===== config.mk =====
export PLATFORM = ihp-sg13g2
export DESIGN_NAME = acq_timebase_ctrl
export DESIGN_NICKNAME = d
export VERILOG_FILES = /design/src/rtl/timebase_pkg.sv /design/src/rtl/timebase_lut.sv /design/src/rtl/acq_timebase_ctrl.sv
export SDC_FILE = /design/constraint.sdc
export NUM_CORES = 1
export LEC_CHECK = 0
export BUFFER_PORTS_ARGS = -buffer_cell sg13g2_buf_2
export CORE_MARGIN = 25
export CORE_UTILIZATION = 58
export CTS_CLUSTER_SIZE = 5
export DETAILED_ROUTE_END_ITERATION = 6
export HOLD_SLACK_MARGIN = 0.15
export PLACE_DENSITY = 0.87
export REMOVE_ABC_BUFFERS = 1
export SYNTH_ARGS = -nofsm -noshare
export SYNTH_HDL_FRONTEND = slang
export SYNTH_HIERARCHICAL = 1
export SYNTH_SLANG_ARGS = --single-unit

===== constraint.sdc =====
create_clock -name clock_in -period 2.05 [get_ports clock_in]
set_input_delay 0.1025 -clock clock_in [delete_from_list [all_inputs] [get_ports clock_in]]
set_output_delay 0.1025 -clock clock_in [all_outputs]
set_load 0.05 [all_outputs]

===== src/rtl/timebase_pkg.sv =====
// Purpose: shared types and the 1-2-5 factor rule for the acquisition timebase controller.
// Latency: n/a (types, constants and a pure function only).
// Backpressure: n/a.
package timebase_pkg;

    localparam int DEF_SEL_W    = 4;
    localparam int DEF_LEN_W    = 16;
    localparam int DEF_FACTOR_W = 30;

    typedef enum logic [1:0] {
        ST_IDLE = 2'd0,
        ST_LOAD = 2'd1,
        ST_RUN  = 2'd2,
        ST_DONE = 2'd3
    } state_e;

    // 1-2-5 sequence: mantissa cycles 1,2,5 and each group of three is one decade up.
    function automatic logic [DEF_FACTOR_W-1:0] factor_125(input int unsigned sel);
        logic [DEF_FACTOR_W-1:0] f;
        case (sel % 3)
            0:       f = DEF_FACTOR_W'(1);
            1:       f = DEF_FACTOR_W'(2);
            default: f = DEF_FACTOR_W'(5);
        endcase
        for (int i = 0; i < 12; i++) begin
            if (i < int'(sel / 3)) begin
                f = f * DEF_FACTOR_W'(10);
            end
        end
        return f;
    endfunction

endpackage


===== src/rtl/timebase_lut.sv =====
// Purpose: maps a timebase select to the scaler's scaling factor (1-2-5 table).
// Latency: combinational, zero cycles.
// Backpressure: none; output follows the select immediately.
module timebase_lut
    import timebase_pkg::*;
#(
    parameter int SEL_W    = DEF_SEL_W,
    parameter int FACTOR_W = DEF_FACTOR_W
) (
    input  logic [SEL_W-1:0]    sel_i,
    output logic [FACTOR_W-1:0] factor_o
);

    // Explicit table for the standard 16 settings; wider selects fall back to the rule.
    always_comb begin
        factor_o = FACTOR_W'(factor_125(32'(sel_i)));
        case (32'(sel_i))
            0:  factor_o = FACTOR_W'(1);
            1:  factor_o = FACTOR_W'(2);
            2:  factor_o = FACTOR_W'(5);
            3:  factor_o = FACTOR_W'(10);
            4:  factor_o = FACTOR_W'(20);
            5:  factor_o = FACTOR_W'(50);
            6:  factor_o = FACTOR_W'(100);
            7:  factor_o = FACTOR_W'(200);
            8:  factor_o = FACTOR_W'(500);
            9:  factor_o = FACTOR_W'(1000);
            10: factor_o = FACTOR_W'(2000);
            11: factor_o = FACTOR_W'(5000);
            12: factor_o = FACTOR_W'(10000);
            13: factor_o = FACTOR_W'(20000);
            14: factor_o = FACTOR_W'(50000);
            15: factor_o = FACTOR_W'(100000);
            default: ;
        endcase
    end

endmodule


===== src/rtl/acq_timebase_ctrl.sv =====
// Purpose: sequences the acquisition clock scaler (factor, run flag) and turns scaled edges into sample strobes.
// Latency: run_flag rises HOLDOFF_CYCLES+1 cycles after arm; strobe is one cycle after a scaled_clock rise.
// Backpressure: none; arm while busy is dropped, stop aborts immediately.
module acq_timebase_ctrl
    import timebase_pkg::*;
#(
    parameter int SEL_W          = DEF_SEL_W,
    parameter int LEN_W          = DEF_LEN_W,
    parameter int FACTOR_W       = DEF_FACTOR_W,
    parameter int HOLDOFF_CYCLES = 2
) (
    input  logic                clock_in,
    input  logic                reset_in,
    input  logic [SEL_W-1:0]    timebase_sel,
    input  logic                mode,
    input  logic                arm,
    input  logic                stop,
    input  logic [LEN_W-1:0]    record_length,
    input  logic                scaled_clock,
    output logic [FACTOR_W-1:0] scaling_factor,
    output logic                run_flag,
    output logic                sample_strobe,
    output logic [LEN_W-1:0]    sample_index,
    output logic                busy,
    output logic                done
);

    localparam int               HOLD_W    = 4;
    localparam logic [HOLD_W-1:0] HOLD_LAST = HOLD_W'(HOLDOFF_CYCLES - 1);

    state_e              state_q, state_d;
    logic [HOLD_W-1:0]   hold_q, hold_d;
    logic [FACTOR_W-1:0] factor_q, factor_d;
    logic [SEL_W-1:0]    sel_q, sel_d;
    logic                mode_q, mode_d;
    logic [LEN_W-1:0]    len_q, len_d;
    logic [LEN_W-1:0]    idx_q, idx_d;
    logic                strobe_q, strobe_d;
    logic                scaled_q;
    logic [FACTOR_W-1:0] lut_factor;
    logic                arm_ok;
    logic                last_sample;

    timebase_lut #(
        .SEL_W    (SEL_W),
        .FACTOR_W (FACTOR_W)
    ) u_lut (
        .sel_i    (timebase_sel),
        .factor_o (lut_factor)
    );

    assign arm_ok      = arm && !(mode && (record_length == '0));
    assign last_sample = (idx_q == len_q - LEN_W'(1));

    // Next-state: reset handled in the register; here stop > arm > timebase change > strobe/complete.
    always_comb begin
        state_d  = state_q;
        hold_d   = hold_q;
        factor_d = factor_q;
        sel_d    = sel_q;
        mode_d   = mode_q;
        len_d    = len_q;
        idx_d    = idx_q;
        case (state_q)
            ST_IDLE, ST_DONE: begin
                if (stop && state_q == ST_DONE) begin
                    state_d = ST_IDLE;
                end else if (arm_ok) begin
                    state_d  = ST_LOAD;
                    hold_d   = '0;
                    factor_d = lut_factor;
                    sel_d    = timebase_sel;
                    mode_d   = mode;
                    len_d    = record_length;
                    idx_d    = '0;
                end
            end
            ST_LOAD: begin
                if (stop) begin
                    state_d = ST_IDLE;
                end else if (hold_q == HOLD_LAST) begin
                    state_d = ST_RUN;
                end else begin
                    hold_d = hold_q + HOLD_W'(1);
                end
            end
            ST_RUN: begin
                if (stop) begin
                    state_d = ST_IDLE;
                end else if (!mode_q && (timebase_sel != sel_q)) begin
                    // Factor only changes together with run_flag dropping.
                    state_d  = ST_LOAD;
                    hold_d   = '0;
                    factor_d = lut_factor;
                    sel_d    = timebase_sel;
                    idx_d    = '0;
                end else if (strobe_q) begin
                    idx_d = idx_q + LEN_W'(1);
                    if (mode_q && last_sample) begin
                        state_d = ST_DONE;
                    end
                end
            end
            default: state_d = ST_IDLE;
        endcase
        // A strobe is only emitted if the controller stays in RUN across this edge.
        strobe_d = (state_q == ST_RUN) && (state_d == ST_RUN) && scaled_clock && !scaled_q;
    end

    // State and datapath registers with synchronous reset.
    always_ff @(posedge clock_in) begin
        if (reset_in) begin
            state_q  <= ST_IDLE;
            hold_q   <= '0;
            factor_q <= FACTOR_W'(factor_125(0));
            sel_q    <= '0;
            mode_q   <= 1'b0;
            len_q    <= '0;
            idx_q    <= '0;
            strobe_q <= 1'b0;
            scaled_q <= 1'b0;
        end else begin
            state_q  <= state_d;
            hold_q   <= hold_d;
            factor_q <= factor_d;
            sel_q    <= sel_d;
            mode_q   <= mode_d;
            len_q    <= len_d;
            idx_q    <= idx_d;
            strobe_q <= strobe_d;
            scaled_q <= scaled_clock;
        end
    end

    assign scaling_factor = factor_q;
    assign run_flag       = (state_q == ST_RUN);
    assign busy           = (state_q == ST_LOAD) || (state_q == ST_RUN);
    assign done           = (state_q == ST_DONE);
    assign sample_strobe  = strobe_q;
    assign sample_index   = idx_q;

endmodule


# ---- Word level (Yosys, flattened, before mapping)
# Memories as Yosys holds them, arrays and structs flattened.
# Index checks and enable logic that the tools add are counted.
# W data, S select, Z words.
dict set report op_classes {
  eq_ne 14
  bitwise_logic 1
  reduce_logical 20
  muxes 32
  add_sub_neg 3
}
# operator n
set op_table {}
lappend op_table {{$mux W30} 4}
lappend op_table {{$mux W16} 5}
lappend op_table {{$pmux W30 S2} 1}
lappend op_table {{$mux W4} 10}
lappend op_table {{$pmux W16 S2} 1}
lappend op_table {{$add A16 B1 Y16 const B} 1}
lappend op_table {{$eq A16 B16 Y1} 1}
lappend op_table {{$logic_not A16 Y1} 1}
lappend op_table {{$mux W2} 8}
lappend op_table {{$sub A16 B1 Y16 const B} 1}
lappend op_table {{$pmux W4 S3} 1}
lappend op_table {{$ne A2 B2 Y1 const B} 5}
lappend op_table {{$reduce_and A5 Y1} 2}
lappend op_table {{$logic_and A1 B1 Y1} 8}
lappend op_table {{$pmux W4 S2} 1}
lappend op_table {{$eq A2 B2 Y1 const B} 3}
lappend op_table {{$pmux W2 S3} 1}
lappend op_table {{$reduce_and A6 Y1} 1}
lappend op_table {{$add A4 B1 Y4 const B} 1}
lappend op_table {{$eq A4 B1 Y1 const B} 1}
lappend op_table {{$ne A4 B4 Y1} 1}
lappend op_table {{$logic_not A1 Y1} 3}
lappend op_table {{$ne A3 B1 Y1 const B} 1}
lappend op_table {{$reduce_and A3 Y1} 1}
lappend op_table {{7 further kinds} 7}
dict set report word_totals {
  rom_bits 272
  register_bits 75
  output_inout_bits 50
  n_memories 1
}
# memory words word_bits rd rd_clocked_by_memory_dff wr line_no
set memory_table {}
lappend memory_table {{(no name shown)} 16 17 1 0 0 timebase_lut.sv:17} ;# case (32'(sel_i))

# ---- Depth between registers and ports, before layout
# Gate-level depths: netlist (run 1).
dict set report logic_depth {
  word_depth 12
  ltp_mapped 11
  mapped_depth_nobuf 7
}

# ---- Hierarchy
# Netlist (run 1), hierarchy kept.
# mod area_each_um2 seq_area_each_um2 cells_each n_inst
set modules_own_cells {}
lappend modules_own_cells {acq_timebase_ctrl 7366.3 3674.2 467 1}
lappend modules_own_cells {timebase_lut 518.9 0.0 56 1}

# ---- Worst setup path before layout (run 1)
# Ideal clock, no wire load.
dict set report synth_timing {
  path_kind {flip-flop to flip-flop}
  start {register len_q[0]}
  end {register strobe_q (netlist: sample_strobe)}
  n_path_buf 2
  arrival_ns 1.414
  slack_ns 0.518
  stages_incl_launch_ff 10
  period_less_slack_ns 1.532
  setup_ns 0.118
  path_cell_list {dfrbpq_1 buf_8 or4_2 or4_2 buf_2 or3_1 xnor2_1 nor4_1 nand4_1 and4_1}
}
dict set report synth_via {
  elab_chain_cells 12
}
# item line_no
set synth_rtl {}
lappend synth_rtl {{from (decl)} acq_timebase_ctrl.sv:36} ;# logic [LEN_W-1:0] len_q, len_d;
lappend synth_rtl {{from (signal assigned)} acq_timebase_ctrl.sv:128} ;# len_q <= len_d;
lappend synth_rtl {{$sub A16 B1 Y16} acq_timebase_ctrl.sv:53} ;# assign last_sample = (idx_q == len_q - LEN_W'(1));
lappend synth_rtl {{$eq A16 B16 Y1} acq_timebase_ctrl.sv:53}
lappend synth_rtl {{$logic_and A1 B1 Y1} acq_timebase_ctrl.sv:99} ;# if (mode_q && last_sample) begin
lappend synth_rtl {{$mux W2} acq_timebase_ctrl.sv:99}
lappend synth_rtl {{$mux W2} acq_timebase_ctrl.sv:97} ;# end else if (strobe_q) begin
lappend synth_rtl {{$mux W2} acq_timebase_ctrl.sv:90} ;# end else if (!mode_q && (timebase_sel != sel_q)) begin
lappend synth_rtl {{$mux W2} acq_timebase_ctrl.sv:88} ;# if (stop) begin
lappend synth_rtl {{$pmux W2 S3} acq_timebase_ctrl.sv:64} ;# case (state_q)
lappend synth_rtl {{$eq A2 B2 Y1} acq_timebase_ctrl.sv:107} ;# strobe_d = (state_q == ST_RUN) && (state_d == ST_RUN) && scaled_clock && !scaled_q;
lappend synth_rtl {{$logic_and A1 B1 Y1 (3 in series)} acq_timebase_ctrl.sv:107}
lappend synth_rtl {{to (signal assigned)} acq_timebase_ctrl.sv:130} ;# strobe_q <= strobe_d;
lappend synth_rtl {{to (decl)} acq_timebase_ctrl.sv:38} ;# logic strobe_q, strobe_d;
# No other way between the ends.
# A chain may end at the register's enable or synchronous reset.

# ---- Final worst setup path (run 1)
dict set report layout_timing {
  start {register state_q[1]}
  end {register idx_q[7] (netlist: sample_index[7])}
}
dict set report layout_via {
  elab_chain_cells 4
}
# item line_no
set layout_rtl {}
lappend layout_rtl {{from (decl)} acq_timebase_ctrl.sv:31} ;# state_e state_q, state_d;
lappend layout_rtl {{from (signal assigned)} acq_timebase_ctrl.sv:123} ;# state_q <= state_d;
lappend layout_rtl {{$eq A2 B2 Y1 / $logic_not A2 Y1 (equally long branches)} {acq_timebase_ctrl.sv:64, acq_timebase_ctrl.sv:66}}
lappend layout_rtl {{$reduce_or A2 Y1 / $logic_and A1 B1 Y1 (equally long branches)} {acq_timebase_ctrl.sv:64, acq_timebase_ctrl.sv:66}}
lappend layout_rtl {{$ne A2 B2 Y1 (no source line) / $reduce_bool A2 Y1 (equally long branches)} n/a}
lappend layout_rtl {{$reduce_and A5 Y1 (no source line)} n/a}
lappend layout_rtl {{to (signal assigned)} acq_timebase_ctrl.sv:129} ;# idx_q <= idx_d;
lappend layout_rtl {{to (decl)} acq_timebase_ctrl.sv:37} ;# logic [LEN_W-1:0] idx_q, idx_d;
# Parallel ways exist; a longest one is shown, timed or not.

==> flow_summary_export.csv, run 1 <==
group,metric,value,unit
status,status,"complete, but fails checks",
status,violations,"fanout limit",
grt,first_global_vias,3967,
timing,fmax,0.541,GHz
pwr,power,3440,uW
worst_setup_path,worstPathRequired,2.25,ns
run,drv_cap,0,
detailed_routing,wl_per_cell,22.0,um
yosys,ys_types,37,
detailed_routing,metal2_length,8610,um
place,io_buffers,75,
worst_setup_path,critPathKind,"flop to flop",
timing,rsz0062_at_grt,"no",
yosys,syn_area,7890,um^2
pwr,p_per_area,352,nW/um^2
clock_network,numClockSinks,75,
final_layout,antennaDiodeCount,0,
floorplanning,io_pins,76,
hold_path,hold_depth,4,
detailed_routing,wl,15700,um
pwr,cellLeakagePower,0.272,uW
hold_path,min_to,"state_q[1]",
grt,grt_max_degree,17,
timing,setup_slack,0.202,ns
clock_network,cts_buffers,17,
timing,setup_violations,0,
clock_network,cts_setup_buffers,0,
final_layout,nFillCells,594,
timing,hold_viol,0,
final_layout,drive_gt1_share,13.9,%
yosys,syn_inst,523,
final_layout,area_growth_syn_to_layout,23.8,%
timing,drv_slew,0,
timing,drv_fanout,1,
worst_setup_path,reg2reg_to,"sample_index[7]",
yosys,avgSynthCellArea,15.1,um^2
worst_setup_path,cp_max_fo,8,
yosys,ys_seq_elements,75,
clock_network,clk_latency,0.33,ns
detailed_routing,drc,0,
floorplanning,tap_cells,0,
yosys,yosysSeqAreaShare,46.6,%
detailed_routing,vias,4012,
grt,grt_use_total,7.77,%
final_layout,final_cell_mix,"nand2_1 (113), dfrbpq_1 (75), tiehi (75), buf_2 (75), a21oi_1 (64)",
floorplanning,start_util,59.9,%
timing,relSlewSlack,82.2,%
clock_network,clockBufferDepth,2,
grt,grt_pass1_wl,25500,um
clock_network,root_buffer,"buf_4",
grt,antenna_found_initial,0,
floorplanning,die_h,167,um
floorplanning,die_area,27800,um^2
final_layout,final_common_cell,"nand2_1",
final_layout,nets,737,
hold_path,hold_class,"input port to flop",
place,dp_hpwl,12200,um
timing,min_period,1.85,ns
yosys,yosys_warnings,4,
clock_network,hold_buffers,23,
clock_network,clk_pin_slew,0.03,ns
detailed_routing,drtIter0Drc,318,
floorplanning,rows,30,
grt,grt_overflow,0,
floorplanning,coreArea,13200,um^2
place,routabilityCongestion,0.508,
timing,finalCritPeriodShare,90.2,%
clock_network,htree_levels,4,
timing,worst_slew_pin_slew,0.448,ns
detailed_routing,drt-vias-per-instance,5.62,
pwr,vdd.ir_drop.worst,0.00376,V
worst_setup_path,r2r-start,"state_q[1]",
floorplanning,dieWidth,167,um
worst_setup_path,reg2reg_depth,7,
detailed_routing,wl_metal3,6170,um
detailed_routing,firstDrtPassIters,4,
clock_network,cts_resized,0,
detailed_routing,route.metal4.wl,934,um
worst_setup_path,crit_arrival,2.05,ns
detailed_routing,drtAntennaViolNets,0,
clock_network,cts_tree,"built",
worst_setup_path,cp-end-kind,"flop",
place,pre_cts_ws,0.248,ns
worst_setup_path,r2r_slack,0.20,ns
timing,clock-skew-final,0.00369,ns
worst_setup_path,crit_path_start_kind,"flop",
hold_path,min_from,"stop",
[layer usage]
metal   global-route usage, %  up-vias  part of all wire [%]
Metal5                      0        -                     0
Metal4                  0.462        0                   5.9
Metal3                   10.7      142                    39
Metal2                   21.2     1796                    55
Metal1                      -     2074                     -
[worst max-delay path by stage]
| stage | start | end | slack (ns) |
|---|---|---|---|
| CTS | state_q[1] | sample_index[7] | 0.24 |
| finish | state_q[1] | sample_index[7] | 0.20 |
| global placement | state_q[1] | sample_index[7] | 0.29 |
| global route | state_q[1] | sample_index[7] | 0.07 |
| floorplan | state_q[1] | sample_index[10] | -0.02 |
| detailed placement | state_q[1] | sample_index[7] | 0.25 |
[logic make-up after synthesis]
kind of cell              Yosys count  synth area share, %
muxes                               8                 1.86
DFF                                75                 46.6
AOI/OAI and AO/OA                  92                 11.0
buffers and inverters              69                 7.39
and+or+nand+nor                   242                 26.6
xor gates and xnor gates           35                 6.44
other                               2                0.184
[cell usage after synthesis (all sizes together)]
master	count	area [um^2]
or4	5	76.2
xor2	18	261
or2	4	36.3
nand2b	14	132
mux2	8	147
a21o	1	12.7
nand3b	5	63.5
buf	52	490
nor2	28	203
a22oi	5	54.2
nor3	11	99.8
nor4	7	87.1
a221oi	3	43.5
and4	4	58.1
and3	3	38.1
dfrbpq	75	3670
o21ai	19	172
nand4	13	142
or3	5	65.3
and2	11	99.8
xnor2	17	247
nand2	114	831
a21oi	64	581
inv	17	92.5
tielo	1	7.26
nand3	12	109
nor2b	6	54.4
tiehi	1	7.26
[registers in the layout, indices dropped and copies added (netlist names)]
name and flops:
sel_q 4, scaled_q 1, sample_index 16, scaling_factor 30
hold_q 4, len_q 16, mode_q 1, state_q 2
sample_strobe 1
[power by group]
group          total, uW  internal [uW]  switching [uW]
clock                977            594             383
combinational        387            153             234
sequential          2070           2050            27.6
[area by class of cell]
type / instances / area, um^2 / area share [%]
tie cells: 88 / 639 / 6.54
flip-flops and latches: 75 / 3670 / 37.6
multi-input cells: 377 / 3610 / 37.0
inverters: 17 / 92.5 / 0.948
clock inverters: 5 / 27.2 / 0.279
clock buffers: 17 / 392 / 4.01
repair buffers: 135 / 1320 / 13.6
[metrics by stage]
| stage | cells | TNS, ns | hold WS [ns] | area (um^2) | utilization [%] |
|---|---|---|---|---|---|
| floorplan | 557 | -0.276 | 0.155 | 8020 | - |
| finish | 714 | 0 | 0.189 | 9760 | 74.1 |
| global route | 714 | 0 | 0.183 | 9760 | 74.1 |
| detailed placement | 669 | 0 | 0.285 | 8970 | 68.1 |
| CTS | 714 | 0 | 0.163 | 9760 | 74.1 |
| global placement | 669 | 0 | 0.273 | 8970 | 68.1 |
[worst max-delay path, cell delays in order, from the launching register on]
cell	delay [ns]
dfrbpq_1	0.25
nor2b_1	0.32
nor2b_1	0.16
a221oi_1	0.42
buf_1	0.23
nand4_1	0.15
xor2_1	0.13
nor2_1	0.06
Note: power is estimated with default switching activity, not from simulation.
==> run 2, diff against run 1 <==
--- a/config.mk
+++ b/config.mk
@@ -5,12 +5,13 @@
 export SDC_FILE = /design/constraint.sdc
 export NUM_CORES = 1
 export LEC_CHECK = 0
+export ABC_AREA = 1
 export BUFFER_PORTS_ARGS = -buffer_cell sg13g2_buf_2
 export CORE_MARGIN = 25
 export CORE_UTILIZATION = 58
 export CTS_CLUSTER_SIZE = 5
 export DETAILED_ROUTE_END_ITERATION = 6
-export HOLD_SLACK_MARGIN = 0.15
+export HOLD_SLACK_MARGIN = 0.02
 export PLACE_DENSITY = 0.87
 export REMOVE_ABC_BUFFERS = 1
 export SYNTH_ARGS = -nofsm -noshare
==> run 2 against run 1 <==
Compared with the run above: the run still ends with fanout limit unresolved; sequential power increased by 3%; setup slack worse by 0.0021 ns; core utilization up 1.1 points; global-route usage grew 0.37 points; register-to-register slack improved by 0.02 ns; via count down 0.20%; wire length decreased by 0.18%; design area is 0.22% lower; count of clock-buffer cells in the layout unchanged; critical endpoint is now sample_index[1]; largest cell class unchanged.
==> flow_summary_export.csv, run 2 <==
group,metric,value,unit
grt,first_global_vias,3985,
grt,grt_pass1_wl,24800,um
final_layout,final_common_cell,"inv_1",
detailed_routing,route.metal4.wl,713,um
place,io_buffers,75,
worst_setup_path,worst-path-buf-inv,4,
timing,worst_slew_pin_slew,0.278,ns
worst_setup_path,cp_slowest_cell,"dlygate4sd3_1",
clock_network,clockBufferDepth,2,
clock_network,clk_pin_slew,0.03,ns
worst_setup_path,reg2reg_to,"sample_index[15]",
worst_setup_path,worstPathRequired,2.25,ns
worst_setup_path,cpMostUsedCell,"nor2_1",
place,dp_hpwl,12400,um
pwr,power,3620,uW
floorplanning,coreArea,13000,um^2
pwr,p_per_area,372,nW/um^2
detailed_routing,wl_per_cell,20.9,um
floorplanning,die_h,165,um
final_layout,final_cell_mix,"inv_1 (88), buf_2 (79), dfrbpq_1 (75), tiehi (75), a21oi_1 (74)",
timing,holdWs,0.0547,ns
status,violations,"fanout limit",
grt,antenna_found_initial,0,
floorplanning,dieWidth,165,um
yosys,ys_top_cells_by_count,"inv_1 (83), dfrbpq_1 (75), a21oi_1 (74)",
worst_setup_path,crit_chain,"dlygate4sd3_1 -> buf_2 -> nor4_1 -> nand3_1 -> o21ai_1 -> buf_2 -> nand2b_1 -> nand2_2 -> nor2_2 -> nor2_1 -> buf_1 -> nor2_1 -> nor2_1 -> nor3_1",
clock_network,numClockSinks,75,
pwr,vdd.ir_drop.worst,0.00344,V
yosys,syn_area,7680,um^2
floorplanning,die_area,27300,um^2
detailed_routing,drc,0,
yosys,ys_types,33,
worst_setup_path,cp_max_fo,8,
pwr,switchingPower,765,uW
detailed_routing,drt-vias-per-instance,5.32,
detailed_routing,metal2_length,8710,um
timing,fmax,0.540,GHz
clock_network,htree_levels,4,
clock_network,cts_resized,0,
pwr,cellLeakagePower,0.262,uW
pwr,p_int,2860,uW
grt,grt_max_degree,17,
yosys,ys_seq_elements,75,
worst_setup_path,r2r_slack,0.22,ns
timing,clock-skew-final,0.0116,ns
detailed_routing,vias,4004,
hold_path,hold_depth,3,
pwr,seq_power_share,59.0,%
worst_setup_path,cp_top_family,"simple AND/OR/NAND/NOR gates",
final_layout,antennaDiodeCount,0,
grt,grt_use_total,8.15,%
grt,grt_overflow,0,
clock_network,cts_tree,"built",
yosys,avgSynthCellArea,14.1,um^2
final_layout,largest_reg_flops,30,
clock_network,clk_latency,0.34,ns
hold_path,min_from,"timebase_sel[3]",
worst_setup_path,critPathLaunch,"record_length[2]",
place,routabilityCongestion,0.510,
floorplanning,rows,30,
yosys,yosys_warnings,4,
clock_network,root_buffer,"buf_4",
pwr,p_sw_share,21.1,%
yosys,syn_inst,545,
yosys,ys.flop_type,"dfrbpq_1",
detailed_routing,drtAntennaViolNets,0,
worst_setup_path,reg2reg_depth,17,
detailed_routing,drtIter0Drc,328,
timing,setup_violations,0,
detailed_routing,firstDrtPassIters,4,
status,status,"complete, but fails checks",
worst_setup_path,crit_arrival,2.05,ns
floorplanning,io_pins,76,
timing,drv_fanout,1,
final_layout,nFillCells,576,
yosys,yosysSeqAreaShare,47.8,%
worst_setup_path,critPathKind,"input port to flop",
hold_path,min_to,"sel_q[3]",
worst_setup_path,r2r-start,"sample_index[1]",
worst_setup_path,cp-end-kind,"flop",
floorplanning,start_util,59.3,%
timing,drv_slew,0,
detailed_routing,wl_metal3,6260,um
yosys,ys_top_cells_by_area,"dfrbpq_1 (48%), a21oi_1 (8.7%), o21ai_1 (7.3%)",
worst_setup_path,slowest_delay,0.36,ns
timing,finalCritPeriodShare,90.3,%
pwr,p_clk_share,27.4,%
final_layout,drive_gt1_share,16.8,%
timing,hold_viol,0,
detailed_routing,wl,15700,um
floorplanning,tap_cells,0,
worst_setup_path,cp_num_cells,14,
hold_path,hold_class,"input port to flop",
yosys,yosys.area.top_type,"dfrbpq_1",
yosys,yosysTopAreaCellShare,47.8,%
timing,relSlewSlack,88.9,%
pwr,comb_power_share,13.6,%
timing,min_period,1.85,ns
yosys,yosysMostFrequentCell,"inv_1",
final_layout,area_growth_syn_to_layout,26.8,%
worst_setup_path,crit_path_start_kind,"input port",
final_layout,nets,775,
clock_network,cts_buffers,17,
run,drv_cap,0,
run 2: metal layers:
metal   track usage, %  share of wire (%)  up-vias
Metal5               0                  0        -
Metal3            11.3                 40      102
Metal4           0.102                4.5        0
Metal2            22.5                 56     1780
Metal1               -                  -     2122
run 2: power by group through the flow:
stage	Combinational (uW)	Sequential, uW	Clock [uW]
floorplan	220	2240	0
global placement	444	2150	0
detailed placement	458	2160	0
CTS	488	2140	1010
global route	543	2140	1070
finish	495	2140	993
run 2: worst max-delay path by stage:
stage                                    to  slack (ns)
after CTS                   sample_index[1]        0.14
after global routing      scaling_factor[3]      -0.001
after floorplan            sample_index[12]       -0.93
after global placement     sample_index[14]        0.27
after detailed placement  scaling_factor[3]        0.19
final                       sample_index[1]        0.20
run 2: worst register-to-register path: cells and delay by family, from the launching register on:
family | cells | stage delay [ns]
AND/OR/NAND/NOR | 13 | 1.20
XOR/XNOR | 1 | 0.11
buffers and inverters | 2 | 0.11
flip-flops | 1 | 0.24
AO/OA/AOI/OAI | 1 | 0.07
run 2: logic make-up (layout without fill, tap and decap cells):
logic type,after synthesis,in the layout,synth area share [%]
compound gates,137,137,16.2
xor+xnor,17,17,3.21
buf+inv,123,244,11.1
flops,75,75,47.8
other cells,2,88,0.189
simple gates,191,191,21.4
run 2: final cells by class:
| class | count | area (um^2) | share of cell area (%) |
|---|---|---|---|
| clock buffer | 17 | 392 | 4.02 |
| inverter | 89 | 537 | 5.51 |
| tie | 88 | 639 | 6.56 |
| sequential | 75 | 3670 | 37.7 |
| clock inverter | 5 | 27.2 | 0.279 |
| multi-input combinational | 345 | 3140 | 32.2 |
| timing repair buffer | 133 | 1340 | 13.7 |
run 2: what timing repair did:
action                                 in CTS  in global routing
setup endpoints to repair                   0                 17
hold buffers                               25                  0
endpoints found under the hold margin      26                  0
setup buffers                               0                  2
run 2: stage by stage:
stage	utilization, %	TNS [ns]	cells	setup WS (ns)	instance area, um^2
after floorplan	-	-16.05	597	-0.927	7990
after global placement	68.7	0	703	0.267	8900
after detailed placement	68.7	0	703	0.188	8900
after CTS	75.1	0	750	0.144	9730
after global routing	75.2	-0.00135	752	-0.00135	9740
final	75.2	0	752	0.200	9740
